===== src/rtl/compcount_multi_if.sv =====
// Bus bundle for the multi-channel compare-counter: control/sample inputs
// travel from the sample source (master) to the counter (slave); run counts,
// hit flags, the sticky verdict and per-channel FSM state travel back.
//
// Handshake: din_valid[i] is a qualifier-only strobe with no ready/backpressure.
// A sample on channel i is consumed on every posedge where enb==1,
// din_valid[i]==1, clear==0 and mode matches the registered mode; in every
// other cycle the sample is dropped, and the source must not expect a retry.
interface compcount_multi_if #(
    parameter int WIDTH = 8,
    parameter int NCH   = 4,
    parameter int CNT_W = 4
);
    logic                   enb;
    logic                   clear;
    logic [1:0]             mode;
    logic [WIDTH-1:0]       ref_val;
    logic [CNT_W-1:0]       thresh;
    logic [NCH-1:0]         din_valid;
    logic [NCH*WIDTH-1:0]   din;
    logic [NCH*CNT_W-1:0]   count;
    logic [NCH-1:0]         hit;
    logic                   all_hit;
    logic                   verdict;
    logic [NCH*2-1:0]       state;

    modport master (
        output enb, clear, mode, ref_val, thresh, din_valid, din,
        input  count, hit, all_hit, verdict, state
    );

    modport slave (
        input  enb, clear, mode, ref_val, thresh, din_valid, din,
        output count, hit, all_hit, verdict, state
    );
endinterface


===== src/rtl/compcount_multi.sv =====
// Multi-channel compare-counter. Each channel counts consecutive valid samples
// that satisfy the selected compare (against its previous sample or ref_val),
// saturating at 2**CNT_W-1. A channel hits once primed and count >= thresh;
// verdict is a sticky OR of hits, released only by clear or reset.
// Per-channel FSM state is exported on bus.state (2 bits per channel).
module compcount_multi #(
    parameter int WIDTH = 8,
    parameter int NCH   = 4,
    parameter int CNT_W = 4
) (
    input logic               clk,
    input logic               rst,
    compcount_multi_if.slave  bus
);
    localparam logic [1:0] ST_UNPRIMED = 2'd0;
    localparam logic [1:0] ST_RUN      = 2'd1;
    localparam logic [1:0] ST_SAT      = 2'd2;

    localparam logic [1:0] MODE_PREV = 2'b00;
    localparam logic [1:0] MODE_EQ   = 2'b01;
    localparam logic [1:0] MODE_GT   = 2'b10;
    localparam logic [1:0] MODE_LT   = 2'b11;

    localparam logic [CNT_W-1:0] CNT_MAX = '1;
    localparam logic [CNT_W-1:0] CNT_PRE = CNT_MAX - 1'b1;
    localparam logic [CNT_W-1:0] CNT_ONE = {{(CNT_W-1){1'b0}}, 1'b1};

    logic [1:0]                     mode_q;
    logic [NCH-1:0][1:0]            st_q;
    logic [NCH-1:0][CNT_W-1:0]      cnt_q;
    logic [NCH-1:0][WIDTH-1:0]      prev_q;
    logic [NCH-1:0]                 hit_q;
    logic                           verdict_q;

    logic [NCH-1:0][WIDTH-1:0]      din_ch;
    logic [NCH-1:0]                 match;
    logic [NCH-1:0][1:0]            nxt_st;
    logic [NCH-1:0][CNT_W-1:0]      nxt_cnt;
    logic [NCH-1:0]                 nxt_hit;

    // Flat sample bus viewed as one slice per channel (channel i at [i*WIDTH +: WIDTH]).
    assign din_ch = bus.din;

    // Per-channel compare and next-state/next-count, applied only on an accepted sample.
    always_comb begin
        for (int i = 0; i < NCH; i++) begin
            match[i]   = 1'b0;
            nxt_st[i]  = st_q[i];
            nxt_cnt[i] = cnt_q[i];
            nxt_hit[i] = 1'b0;

            case (mode_q)
                MODE_PREV: match[i] = (din_ch[i] == prev_q[i]);
                MODE_EQ:   match[i] = (din_ch[i] == bus.ref_val);
                MODE_GT:   match[i] = (din_ch[i] >  bus.ref_val);
                MODE_LT:   match[i] = (din_ch[i] <  bus.ref_val);
                default:   match[i] = 1'b0;
            endcase

            case (st_q[i])
                ST_UNPRIMED: begin
                    // First sample has no predecessor, so it only counts in reference modes.
                    nxt_st[i]  = ST_RUN;
                    nxt_cnt[i] = (mode_q != MODE_PREV && match[i]) ? CNT_ONE : '0;
                end
                ST_RUN: begin
                    if (match[i]) begin
                        nxt_cnt[i] = cnt_q[i] + 1'b1;
                        if (cnt_q[i] == CNT_PRE) begin
                            nxt_st[i] = ST_SAT;
                        end
                    end else begin
                        nxt_cnt[i] = '0;
                    end
                end
                ST_SAT: begin
                    if (!match[i]) begin
                        nxt_st[i]  = ST_RUN;
                        nxt_cnt[i] = '0;
                    end
                end
                default: begin
                    nxt_st[i]  = ST_UNPRIMED;
                    nxt_cnt[i] = '0;
                end
            endcase

            // Every accepted sample leaves the channel primed, so only the count matters.
            nxt_hit[i] = (nxt_cnt[i] >= bus.thresh);
        end
    end

    // State update: reset > clear > mode change > enable hold > sample update.
    always_ff @(posedge clk) begin
        if (!rst) begin
            mode_q    <= MODE_PREV;
            st_q      <= '0;
            cnt_q     <= '0;
            prev_q    <= '0;
            hit_q     <= '0;
            verdict_q <= 1'b0;
        end else if (bus.clear) begin
            mode_q    <= bus.mode;
            st_q      <= '0;
            cnt_q     <= '0;
            hit_q     <= '0;
            verdict_q <= 1'b0;
        end else if (bus.enb) begin
            if (bus.mode != mode_q) begin
                // New compare rule: old runs are meaningless, this cycle's samples are dropped.
                mode_q <= bus.mode;
                st_q   <= '0;
                cnt_q  <= '0;
                hit_q  <= '0;
            end else begin
                verdict_q <= verdict_q | (|hit_q);
                for (int i = 0; i < NCH; i++) begin
                    if (bus.din_valid[i]) begin
                        st_q[i]   <= nxt_st[i];
                        cnt_q[i]  <= nxt_cnt[i];
                        prev_q[i] <= din_ch[i];
                        hit_q[i]  <= nxt_hit[i];
                    end
                end
            end
        end
    end

    assign bus.count   = cnt_q;
    assign bus.hit     = hit_q;
    assign bus.all_hit = &hit_q;
    assign bus.verdict = verdict_q;
    assign bus.state   = st_q;
endmodule


===== src/flat_wrapper.sv =====
// flat-port wrapper written by rule: the top's interface ports become plain ports
module compcount_multi_flat 
#(
    parameter int WIDTH = 8,
    parameter int NCH   = 4,
    parameter int CNT_W = 4
)
  (clk, rst, bus_enb, bus_clear, bus_mode, bus_ref_val, bus_thresh, bus_din_valid, bus_din, bus_count, bus_hit, bus_all_hit, bus_verdict, bus_state);
  compcount_multi_if #(.WIDTH(WIDTH), .NCH(NCH), .CNT_W(CNT_W)) bus_i ();
  input logic clk;
  input logic rst;
  input wire logic [$bits(bus_i.enb)-1:0] bus_enb;
  input wire logic [$bits(bus_i.clear)-1:0] bus_clear;
  input wire logic [$bits(bus_i.mode)-1:0] bus_mode;
  input wire logic [$bits(bus_i.ref_val)-1:0] bus_ref_val;
  input wire logic [$bits(bus_i.thresh)-1:0] bus_thresh;
  input wire logic [$bits(bus_i.din_valid)-1:0] bus_din_valid;
  input wire logic [$bits(bus_i.din)-1:0] bus_din;
  output wire logic [$bits(bus_i.count)-1:0] bus_count;
  output wire logic [$bits(bus_i.hit)-1:0] bus_hit;
  output wire logic [$bits(bus_i.all_hit)-1:0] bus_all_hit;
  output wire logic [$bits(bus_i.verdict)-1:0] bus_verdict;
  output wire logic [$bits(bus_i.state)-1:0] bus_state;
  assign bus_i.enb = bus_enb;
  assign bus_i.clear = bus_clear;
  assign bus_i.mode = bus_mode;
  assign bus_i.ref_val = bus_ref_val;
  assign bus_i.thresh = bus_thresh;
  assign bus_i.din_valid = bus_din_valid;
  assign bus_i.din = bus_din;
  assign bus_count = bus_i.count;
  assign bus_hit = bus_i.hit;
  assign bus_all_hit = bus_i.all_hit;
  assign bus_verdict = bus_i.verdict;
  assign bus_state = bus_i.state;
  compcount_multi #(.WIDTH(WIDTH), .NCH(NCH), .CNT_W(CNT_W)) u_core (.clk(clk), .rst(rst), .bus(bus_i));
endmodule

===== config.mk =====
export PLATFORM = asap7
export DESIGN_NAME = compcount_multi_flat
export DESIGN_NICKNAME = d
export VERILOG_FILES = /design/src/rtl/compcount_multi_if.sv /design/src/rtl/compcount_multi.sv /design/src/flat_wrapper.sv
export SDC_FILE = /design/constraint.sdc
export NUM_CORES = 1
export LEC_CHECK = 0
export BUFFER_PORTS_ARGS = -buffer_cell BUFx2_ASAP7_75t_R
export CAP_MARGIN = 5
export CORE_MARGIN = 1.2
export CORE_UTILIZATION = 45
export CORNER = WC
export DETAILED_ROUTE_END_ITERATION = 16
export GPL_TIMING_DRIVEN = 0
export PLACE_DENSITY = 0.66
export SYNTH_ARGS = -nofsm -noshare
export SYNTH_HDL_FRONTEND = slang
export SYNTH_SLANG_ARGS = --single-unit

===== constraint.sdc =====
# times in ps, capacitances in fF
create_clock -name clk -period 600 [get_ports clk]
set_input_delay 30 -clock clk [delete_from_list [all_inputs] [get_ports clk]]
set_output_delay 30 -clock clk [all_outputs]
set_load 1 [all_outputs]

# Word-level counts from Yosys, hierarchy flattened

Cells that the tools add are included.

Add/sub/neg operators: 4
Equal/unequal tests: 36
Div/mod/pow operators: 0
Bitwise operators: 4
$lt $le $gt $ge: 12
Shift-type cells: 0
$mul: 0
Muxes and demuxes: 54
Reductions and logical operators: 33

Operator list:

| operator                                              | count |
|---|---|
| == test 8 bit                                         | 8 |
| two-way mux 4 bit                                     | 13 |
| case mux 4 bit (3 select lines)                       | 4 |
| two-way mux 2 bit                                     | 19 |
| greater-than comparator 8 bit                         | 4 |
| < comparator 8 bit                                    | 4 |
| inequality test 3 x 1 -> 1 bit, second input constant | 8 |
| case mux 2 bit (3 select lines)                       | 4 |
| AND reduction 4 bit                                   | 5 |
| AND reduction 5 bit                                   | 4 |
| adder 4 x 1 -> 4 bit, second input constant           | 4 |
| == test 4 bit, second input constant                  | 4 |
| >= comparator 4 bit                                   | 4 |
| two-way mux 16 bit                                    | 1 |
| case mux 1 bit (4 select lines)                       | 4 |
| nonzero test 2 bit                                    | 7 |
| == test 2 bit, second input constant                  | 6 |
| inequality test 3 bit, second input constant          | 4 |
| AND reduction 2 bit                                   | 6 |
| == test 2 x 1 -> 1 bit, second input constant         | 5 |
| zero test 2 bit                                       | 5 |
| two-way mux 1 bit                                     | 8 |
| two-way mux 8 bit                                     | 1 |
| logical AND 1 bit                                     | 4 |
| 5 further kinds                                       | 7 |

Logic and storage cells: 161
Bits in writable memories: 0
Flip-flop bits (word level): 63
Latch bits: 0
Memories: 0
Bits in read-only memories: 0

# Depth between registers and ports, before layout

Gate-level depths: netlist of run 1.

Depth in word-level cells: 8
Depth in mapped cells: 11
Gate-level depth less buffers: 10

# Worst setup path after synthesis of run 1

No wires, ideal clock.

Kind: register to register
From: register u_core.mode_q[1]
To: register u_core.prev_q[26] in the netlist's numbering
Arrival time: 494.1 ps
Stages on the path, launching flop included: 12
Setup slack: 78.4 ps
Clock period less this slack: 521.6 ps
Data required time: 572.4 ps
Path through: DFFHQNx1 BUFx6f XOR2x2 AND3x1 BUFx3 NAND2x1 OR2x2 BUFx2 BUFx2 NAND2x1 OA211x2 BUFx2

Cells in the longest elaborated chain, start to end: 3

Ends and longest elaborated chain:

| what                                 | RTL line               | source |
|---|---|---|
| from (decl)                          | compcount_multi.sv:28  | `logic [1:0] mode_q;` |
| from (signal assigned)               | compcount_multi.sv:103 | `mode_q <= bus.mode;` |
| from (signal assigned)               | compcount_multi.sv:111 | `mode_q <= bus.mode;` |
| inequality test 2 bit                | compcount_multi.sv:109 | `if (bus.mode != mode_q) begin` |
| inverter 1 bit (no source line)      | --                     |  |
| AND reduction 4 bit (no source line) | --                     |  |
| to (signal, indexed assignment)      | compcount_multi.sv:121 | `prev_q[i] <= din_ch[i];` |
| to (decl)                            | compcount_multi.sv:31  | `logic [NCH-1:0][WIDTH-1:0] prev_q;` |

Every way passes these cells.
A chain may end at the register's enable or synchronous reset.

# Worst setup path after layout of run 1

From: register u_core.mode_q[0]
To: register u_core.prev_q[27] in the netlist's numbering

Same word-level chain as after synthesis.

==> results.yml, run 1 <==
floorplanning:
  rows: 47
  die_area_um2: 233
  pin_count: 84
  start_util: 0.459
  core_area_um2: 162
  dieHeight_um: 15.3
  die_x_um: 15.3
setup_path:
  critPathArrivalTime_ps: 642
  cp-end-kind: "flip-flop"
  required_ps: 676
  crit_fanout: 10
  worst-setup-path-type: "reg -> reg"
  critPathLaunchType: "flip-flop"
route:
  wire_per_inst_um: 2.12
  drc_errors: 0
  drt-total-wl_um: 1690
  m2_length_um: 634
  detail-route-antenna-nets: 0
  num_vias: 5749
  post_drt_via_cell_ratio: 7.21
  first_iter_violations: 142
  m3_length_um: 832
  drt-pass1-iter-count: 4
  routed-wl-m4_um: 160
pwr:
  power_density_nw_per_um2: 3130
  ir_drop_mv: 1.51
  p_leak_nw: 1120
clock_network:
  numCtsBuffers: 9
  clk_path_buf_depth: 2
  cts-root-buf: "BUFx4"
  htreeDepth: 3
  cts.sinks: 63
  cts_setup_buffers: 0
  cts_tree: "built"
  clock_latency_ps: 95
  path_clk_slew_ps: 33
grt:
  grt_pass1_wl_um: 2630
  grt_pass1_vias: 5483
  grt_usage: 0.0891
  grt.overflow.total: 0
  grt_max_degree: 12
synthesis:
  postSynthCellCount: 606
  synth-async-reset-ratio: 0
  yosysWarnings: 1
  synth_flop_cell: "DFFHQNx1"
  netlist_area_um2: 74.5
  synth-seq-cells: 63
  synth_area_per_cell_um2: 0.123
  synth.net_count: 660
  yosysUniqueCellTypes: 47
  ys_seq_area_frac: 0.246
sta:
  rsz0062_at_grt: "no"
  period_share: 0.945
  clock_skew_ps: 5.81
  setup_tns_ps: 0
  setup_viol: 0
  tightest_slew_ps: 145
  hold_viol_final: 0
  whs_ps: 11.8
  max_slew_margin: 0.548
  clock.fmax_mhz: 1760
  final.min_clock_period_ps: 567
  drv_slew: 0
placement:
  place_hpwl_um: 1330
  portBuffers: 78
  gp_congestion: 0.553
hold_path:
  hold_path_class: "in -> reg"
layout:
  drive_gt1_frac: 0.509
  num_antenna_cells: 0
  fin_nets: 752
  area_delta_synth_final_pct: 15.1
  fillers: 897
job:
  cap_violations: 0
status:
  status: "finished clean"
[synth_stat cells, types with 2 or more instances]
library cell  count  area share
AO21x1           22       0.026
NAND2x2           2      0.0039
NAND2x1          64       0.075
OA21x2           21       0.029
AND4x1            8       0.011
XOR2x2            5       0.011
XNOR2x1           6       0.014
AOI22x1           4      0.0078
XNOR2x2          54        0.12
BUFx2            55       0.054
INVx2             2      0.0016
OAI22x1          11       0.022
AOI211x1          4      0.0094
OR5x1             2      0.0031
BUFx3             2      0.0023
AO211x2           3      0.0094
OA211x2          45       0.070
OR2x4             4      0.0063
MAJx2            10       0.018
AND2x2           26       0.031
OR3x1            13       0.015
DFFHQNx1         63        0.25
OA22x2            6       0.012
INVx1            59       0.035
NOR2x1           20       0.023
AO221x1           3      0.0059
AO32x1            6      0.0094
AND3x1           17       0.020
OR2x2            11       0.013
BUFx6f            4      0.0078
OR4x1            11       0.015
AO22x1           10       0.018
OAI21x1          10       0.016
AO222x2           2      0.0047
AOI21x1           9       0.014
[report_power, final]
part / internal (mW) / leakage, nW / total [mW] / switching, mW
registers: 0.101 / 160 / 0.102 / 0.00169
clock network: 0.0663 / 50.3 / 0.104 / 0.0380
logic: 0.0310 / 910 / 0.0617 / 0.0297
[metrics by stage]
stage	std cells	instance area (um^2)	utilization	power [mW]	setup slack, ps
global placement	778	83.0	0.511	0.167	33.5
global route	797	85.8	0.528	0.276	11.3
detailed placement	778	83.0	0.511	0.168	36.2
finish	797	85.8	0.528	0.268	33.2
floorplan	606	74.5	-	0.152	78.4
CTS	797	85.8	0.528	0.271	31.8
[repair_timing]
| item | in CTS | in global routing |
|---|---|---|
| hold buffers | 3 | 0 |
| hold endpoints to repair | 6 | 0 |
| endpoints found under the setup margin | 0 | 0 |
| gates resized for setup | 0 | 0 |
[layer usage]
metal,part of all wire,vias up,track usage
M1,-,2241,-
M2,0.38,3111,0.190
M3,0.49,339,0.185
M4,0.095,58,0.0267
M5,0.035,0,0.0294
M6,0,0,0
M7,0,-,0
[cells by family after synthesis]
group | after synthesis | synth area share
fa+ha+maj | 10 | 0.0176
flops | 63 | 0.246
buf+inv | 123 | 0.101
compound gates | 161 | 0.265
xor+xnor | 65 | 0.141
simple gates | 184 | 0.229
[sequential cells by signal (all words and copies together) (netlist names)]
signal              flops
u_core.prev_q          32
u_core.bus.count       16
u_core.bus.state        8
u_core.bus.hit          4
u_core.mode_q           2
u_core.bus.verdict      1
[final timing paths]
check                          start                   to  slack (ps)  cells after the start
hold / removal      bus_din_valid[1]  u_core.bus.count[6]          12                      4
setup / recovery    u_core.mode_q[0]    u_core.prev_q[27]          33                     10
hold reg to reg   u_core.bus.verdict   u_core.bus.verdict         102                      2
setup reg to reg    u_core.mode_q[0]    u_core.prev_q[27]          33                     10
[cell usage in the layout, fill, tap and decap left out, types with 6 or more instances in the layout]
cell	synthesis	routed
INVx1	59	59
OAI22x1	11	11
OA21x2	21	21
NOR2x1	20	20
OR2x2	11	11
BUFx4	0	9
AOI21x1	9	9
AND3x1	17	17
XNOR2x1	6	6
OA211x2	45	45
DFFHQNx1	63	63
OR4x1	11	11
XNOR2x2	54	54
NAND2x1	64	64
OR3x1	13	13
OAI21x1	10	10
MAJx2	10	10
BUFx2	55	136
AO32x1	6	6
AO22x1	10	10
AO21x1	22	22
AND4x1	8	8
AND2x2	26	26
OA22x2	6	6
[layout make-up]
type	count	area, um^2	share of cell area
plain buffers	61	4.77	0.0556
clock buffers	15	2.52	0.0294
clock inverters	1	0.0729	0.000850
inverters	62	2.77	0.0323
multi-input cells	420	48.6	0.567
flip-flops and latches	63	18.4	0.214
well taps	94	2.74	0.0320
repair buffers	81	5.90	0.0688
[worst max-delay path, stage by stage (launching register included)]
cell and delay (ps):
DFFHQNx1 107, XOR2x2 69, AND3x1 38, BUFx3 40, NAND2x1 45, OR2x2 50, BUFx2 49, BUFx2 58
NAND2x1 21, OA211x2 41, BUFx2 26
Note: power is estimated with default switching activity, not from simulation.
==> run 2: changes to the inputs <==
--- a/config.mk
+++ b/config.mk
@@ -8,11 +8,12 @@
 export BUFFER_PORTS_ARGS = -buffer_cell BUFx2_ASAP7_75t_R
 export CAP_MARGIN = 5
 export CORE_MARGIN = 1.2
-export CORE_UTILIZATION = 45
+export CORE_UTILIZATION = 57
 export CORNER = WC
+export CTS_BUF_LIST = BUFx4_ASAP7_75t_R BUFx8_ASAP7_75t_R
 export DETAILED_ROUTE_END_ITERATION = 16
 export GPL_TIMING_DRIVEN = 0
-export PLACE_DENSITY = 0.66
+export PLACE_DENSITY = 0.8
 export SYNTH_ARGS = -nofsm -noshare
 export SYNTH_HDL_FRONTEND = slang
 export SYNTH_SLANG_ARGS = --single-unit
==> constraint.sdc (replaced) <==
# times in ps, capacitances in fF
create_clock -name clk -period 665 [get_ports clk]
set_input_delay 33.25 -clock clk [delete_from_list [all_inputs] [get_ports clk]]
set_output_delay 33.25 -clock clk [all_outputs]
set_load 1 [all_outputs]
==> run 2 against run 1 <==
Die area decreased by 18%. Combinational power decreased by 9.7%. Fmax decreased by 0.75%. Critical endpoint is now u_core.bus.hit[3]. Largest cell class unchanged.
==> results.yml, run 2 (synthesis results as in run 1) <==
route:
  drt-pass1-iter-count: 3
  detail-route-antenna-nets: 0
  drt-total-wl_um: 1630
  m2_length_um: 583
  m3_length_um: 846
  num_vias: 5822
  routed-wl-m4_um: 153
  drc_errors: 0
  post_drt_via_cell_ratio: 7.44
  wire_per_inst_um: 2.08
  first_iter_violations: 103
layout:
  fin_cells: 783
  drive_gt1_frac: 0.508
  regMostFlops: "u_core.prev_q"
  num_antenna_cells: 0
  mostFrequentLayoutCells: "BUFx2, NAND2x1, DFFHQNx1"
  final_common_cell: "BUFx2"
  area_delta_synth_final_pct: 13.1
  largest_reg_flops: 32
  fin_nets: 751
placement:
  place_inst: 766
  pre_cts_ws_ps: 101
  gp_congestion: 0.537
  portBuffers: 78
  place_hpwl_um: 1300
clock_network:
  cts_tree: "built"
  numCtsBuffers: 9
  cts.repair.resized: 0
  cts-root-buf: "BUFx4"
  htreeDepth: 3
  clock_latency_ps: 92
  clk_path_buf_depth: 2
  cts.sinks: 63
  path_clk_slew_ps: 31
status:
  status: "finished clean"
setup_path:
  crit_fanout: 8
  critPathLaunchType: "flip-flop"
  required_ps: 736
  cp-end-kind: "flip-flop"
  worst-setup-path-type: "reg -> reg"
  critPathArrivalTime_ps: 642
pwr:
  ir_drop_mv: 1.15
  switchingPower_mw: 0.0586
  power_density_nw_per_um2: 2490
  p_int_mw: 0.150
  combPwrFrac: 0.265
  switching_share: 0.279
  clock_power_share: 0.294
  p_leak_nw: 1090
  power_frac_seq: 0.441
sta:
  setup_tns_ps: 0
  drv_slew: 0
  hold_viol_final: 0
  max_slew_margin: 0.568
  clock_skew_ps: 5.47
  tightest_slew_ps: 138
  period_share: 0.859
  clock.fmax_mhz: 1750
  fin_ws_ps: 94.0
  setup_viol: 0
  rsz0062_at_grt: "no"
  final.min_clock_period_ps: 571
  whs_ps: 9.99
grt:
  grt_usage: 0.104
  grt_pass1_wl_um: 2610
  grt_pass1_vias: 5494
  grt.overflow.total: 0
  grt_max_degree: 11
hold_path:
  hold_path_class: "in -> reg"
floorplanning:
  pin_count: 84
  die_area_um2: 191
  start_util: 0.591
  die_x_um: 13.8
  core_area_um2: 126
  dieHeight_um: 13.8
  rows: 41
job:
  cap_violations: 0
-- run 2: changes by cell type in the layout (fill, tap and decap cells not counted) --
cell	delta
BUFx10	-3
BUFx4f	-1
BUFx24	-2
INVx2	+1
BUFx2	-1
BUFx8	+1
BUFx4	+4
INVx3	-1
-- run 2: final timing paths --
path / from / endpoint / slack, ps / depth (start not counted)
min reg2reg: u_core.bus.verdict / u_core.bus.verdict / 103 / 2
min: bus_din_valid[3] / u_core.bus.hit[3] / 10 / 4
max: u_core.mode_q[1] / u_core.bus.hit[3] / 94 / 11
max reg2reg: u_core.mode_q[1] / u_core.bus.hit[3] / 94 / 11
-- run 2: per-layer routing --
layer  GRT usage  up-vias  share of wire
M1             -     2241              -
M2         0.219     3192           0.36
M3         0.227      343           0.52
M4        0.0293       46          0.094
M5        0.0257        0          0.028
M6             0        0              0
M7             0        -              0
-- run 2: timing repair --
action / CTS / global route
hold endpoints to repair: 4 / 1
hold buffers: 1 / 1
setup buffers: 0 / 0
-- run 2: metrics by stage --
| step | power, mW | util | instance area [um^2] |
|---|---|---|---|
| after floorplan | 0.138 | - | 74.5 |
| after global placement | 0.150 | 0.655 | 82.6 |
| after detailed placement | 0.151 | 0.655 | 82.6 |
| after CTS | 0.210 | 0.668 | 84.3 |
| after global routing | 0.216 | 0.669 | 84.3 |
| final | 0.210 | 0.669 | 84.3 |
-- run 2: power groups by stage --
stage	clock network, mW	registers, mW	logic [mW]
6_report	0.0617	0.0925	0.0557
3_5_place_dp	0	0.0959	0.0551
2_1_floorplan	0	0.0957	0.0419
4_1_cts	0.0623	0.0925	0.0554
3_3_place_gp	0	0.0959	0.0542
5_1_grt	0.0658	0.0926	0.0579
-- run 2: critical path: stages (launching register included) --
cell and delay, ps:
DFFHQNx1 83, BUFx6f 34, AND2x2 48, INVx3 24
AO21x1 38, OR4x1 57, OA22x2 42, AND3x2 44
OR3x1 63, MAJx2 51, MAJx2 43, AOI21x1 17
-- run 2: area by class of cell --
class | count | area [um^2]
clock inverters | 1 | 0.0583
well taps | 82 | 2.39
plain buffers | 61 | 4.77
clock buffers | 14 | 1.50
multi-input cells | 420 | 48.6
inverters | 62 | 2.77
repair buffers | 80 | 5.83
flip-flops and latches | 63 | 18.4
fillers | 680 | 41.8
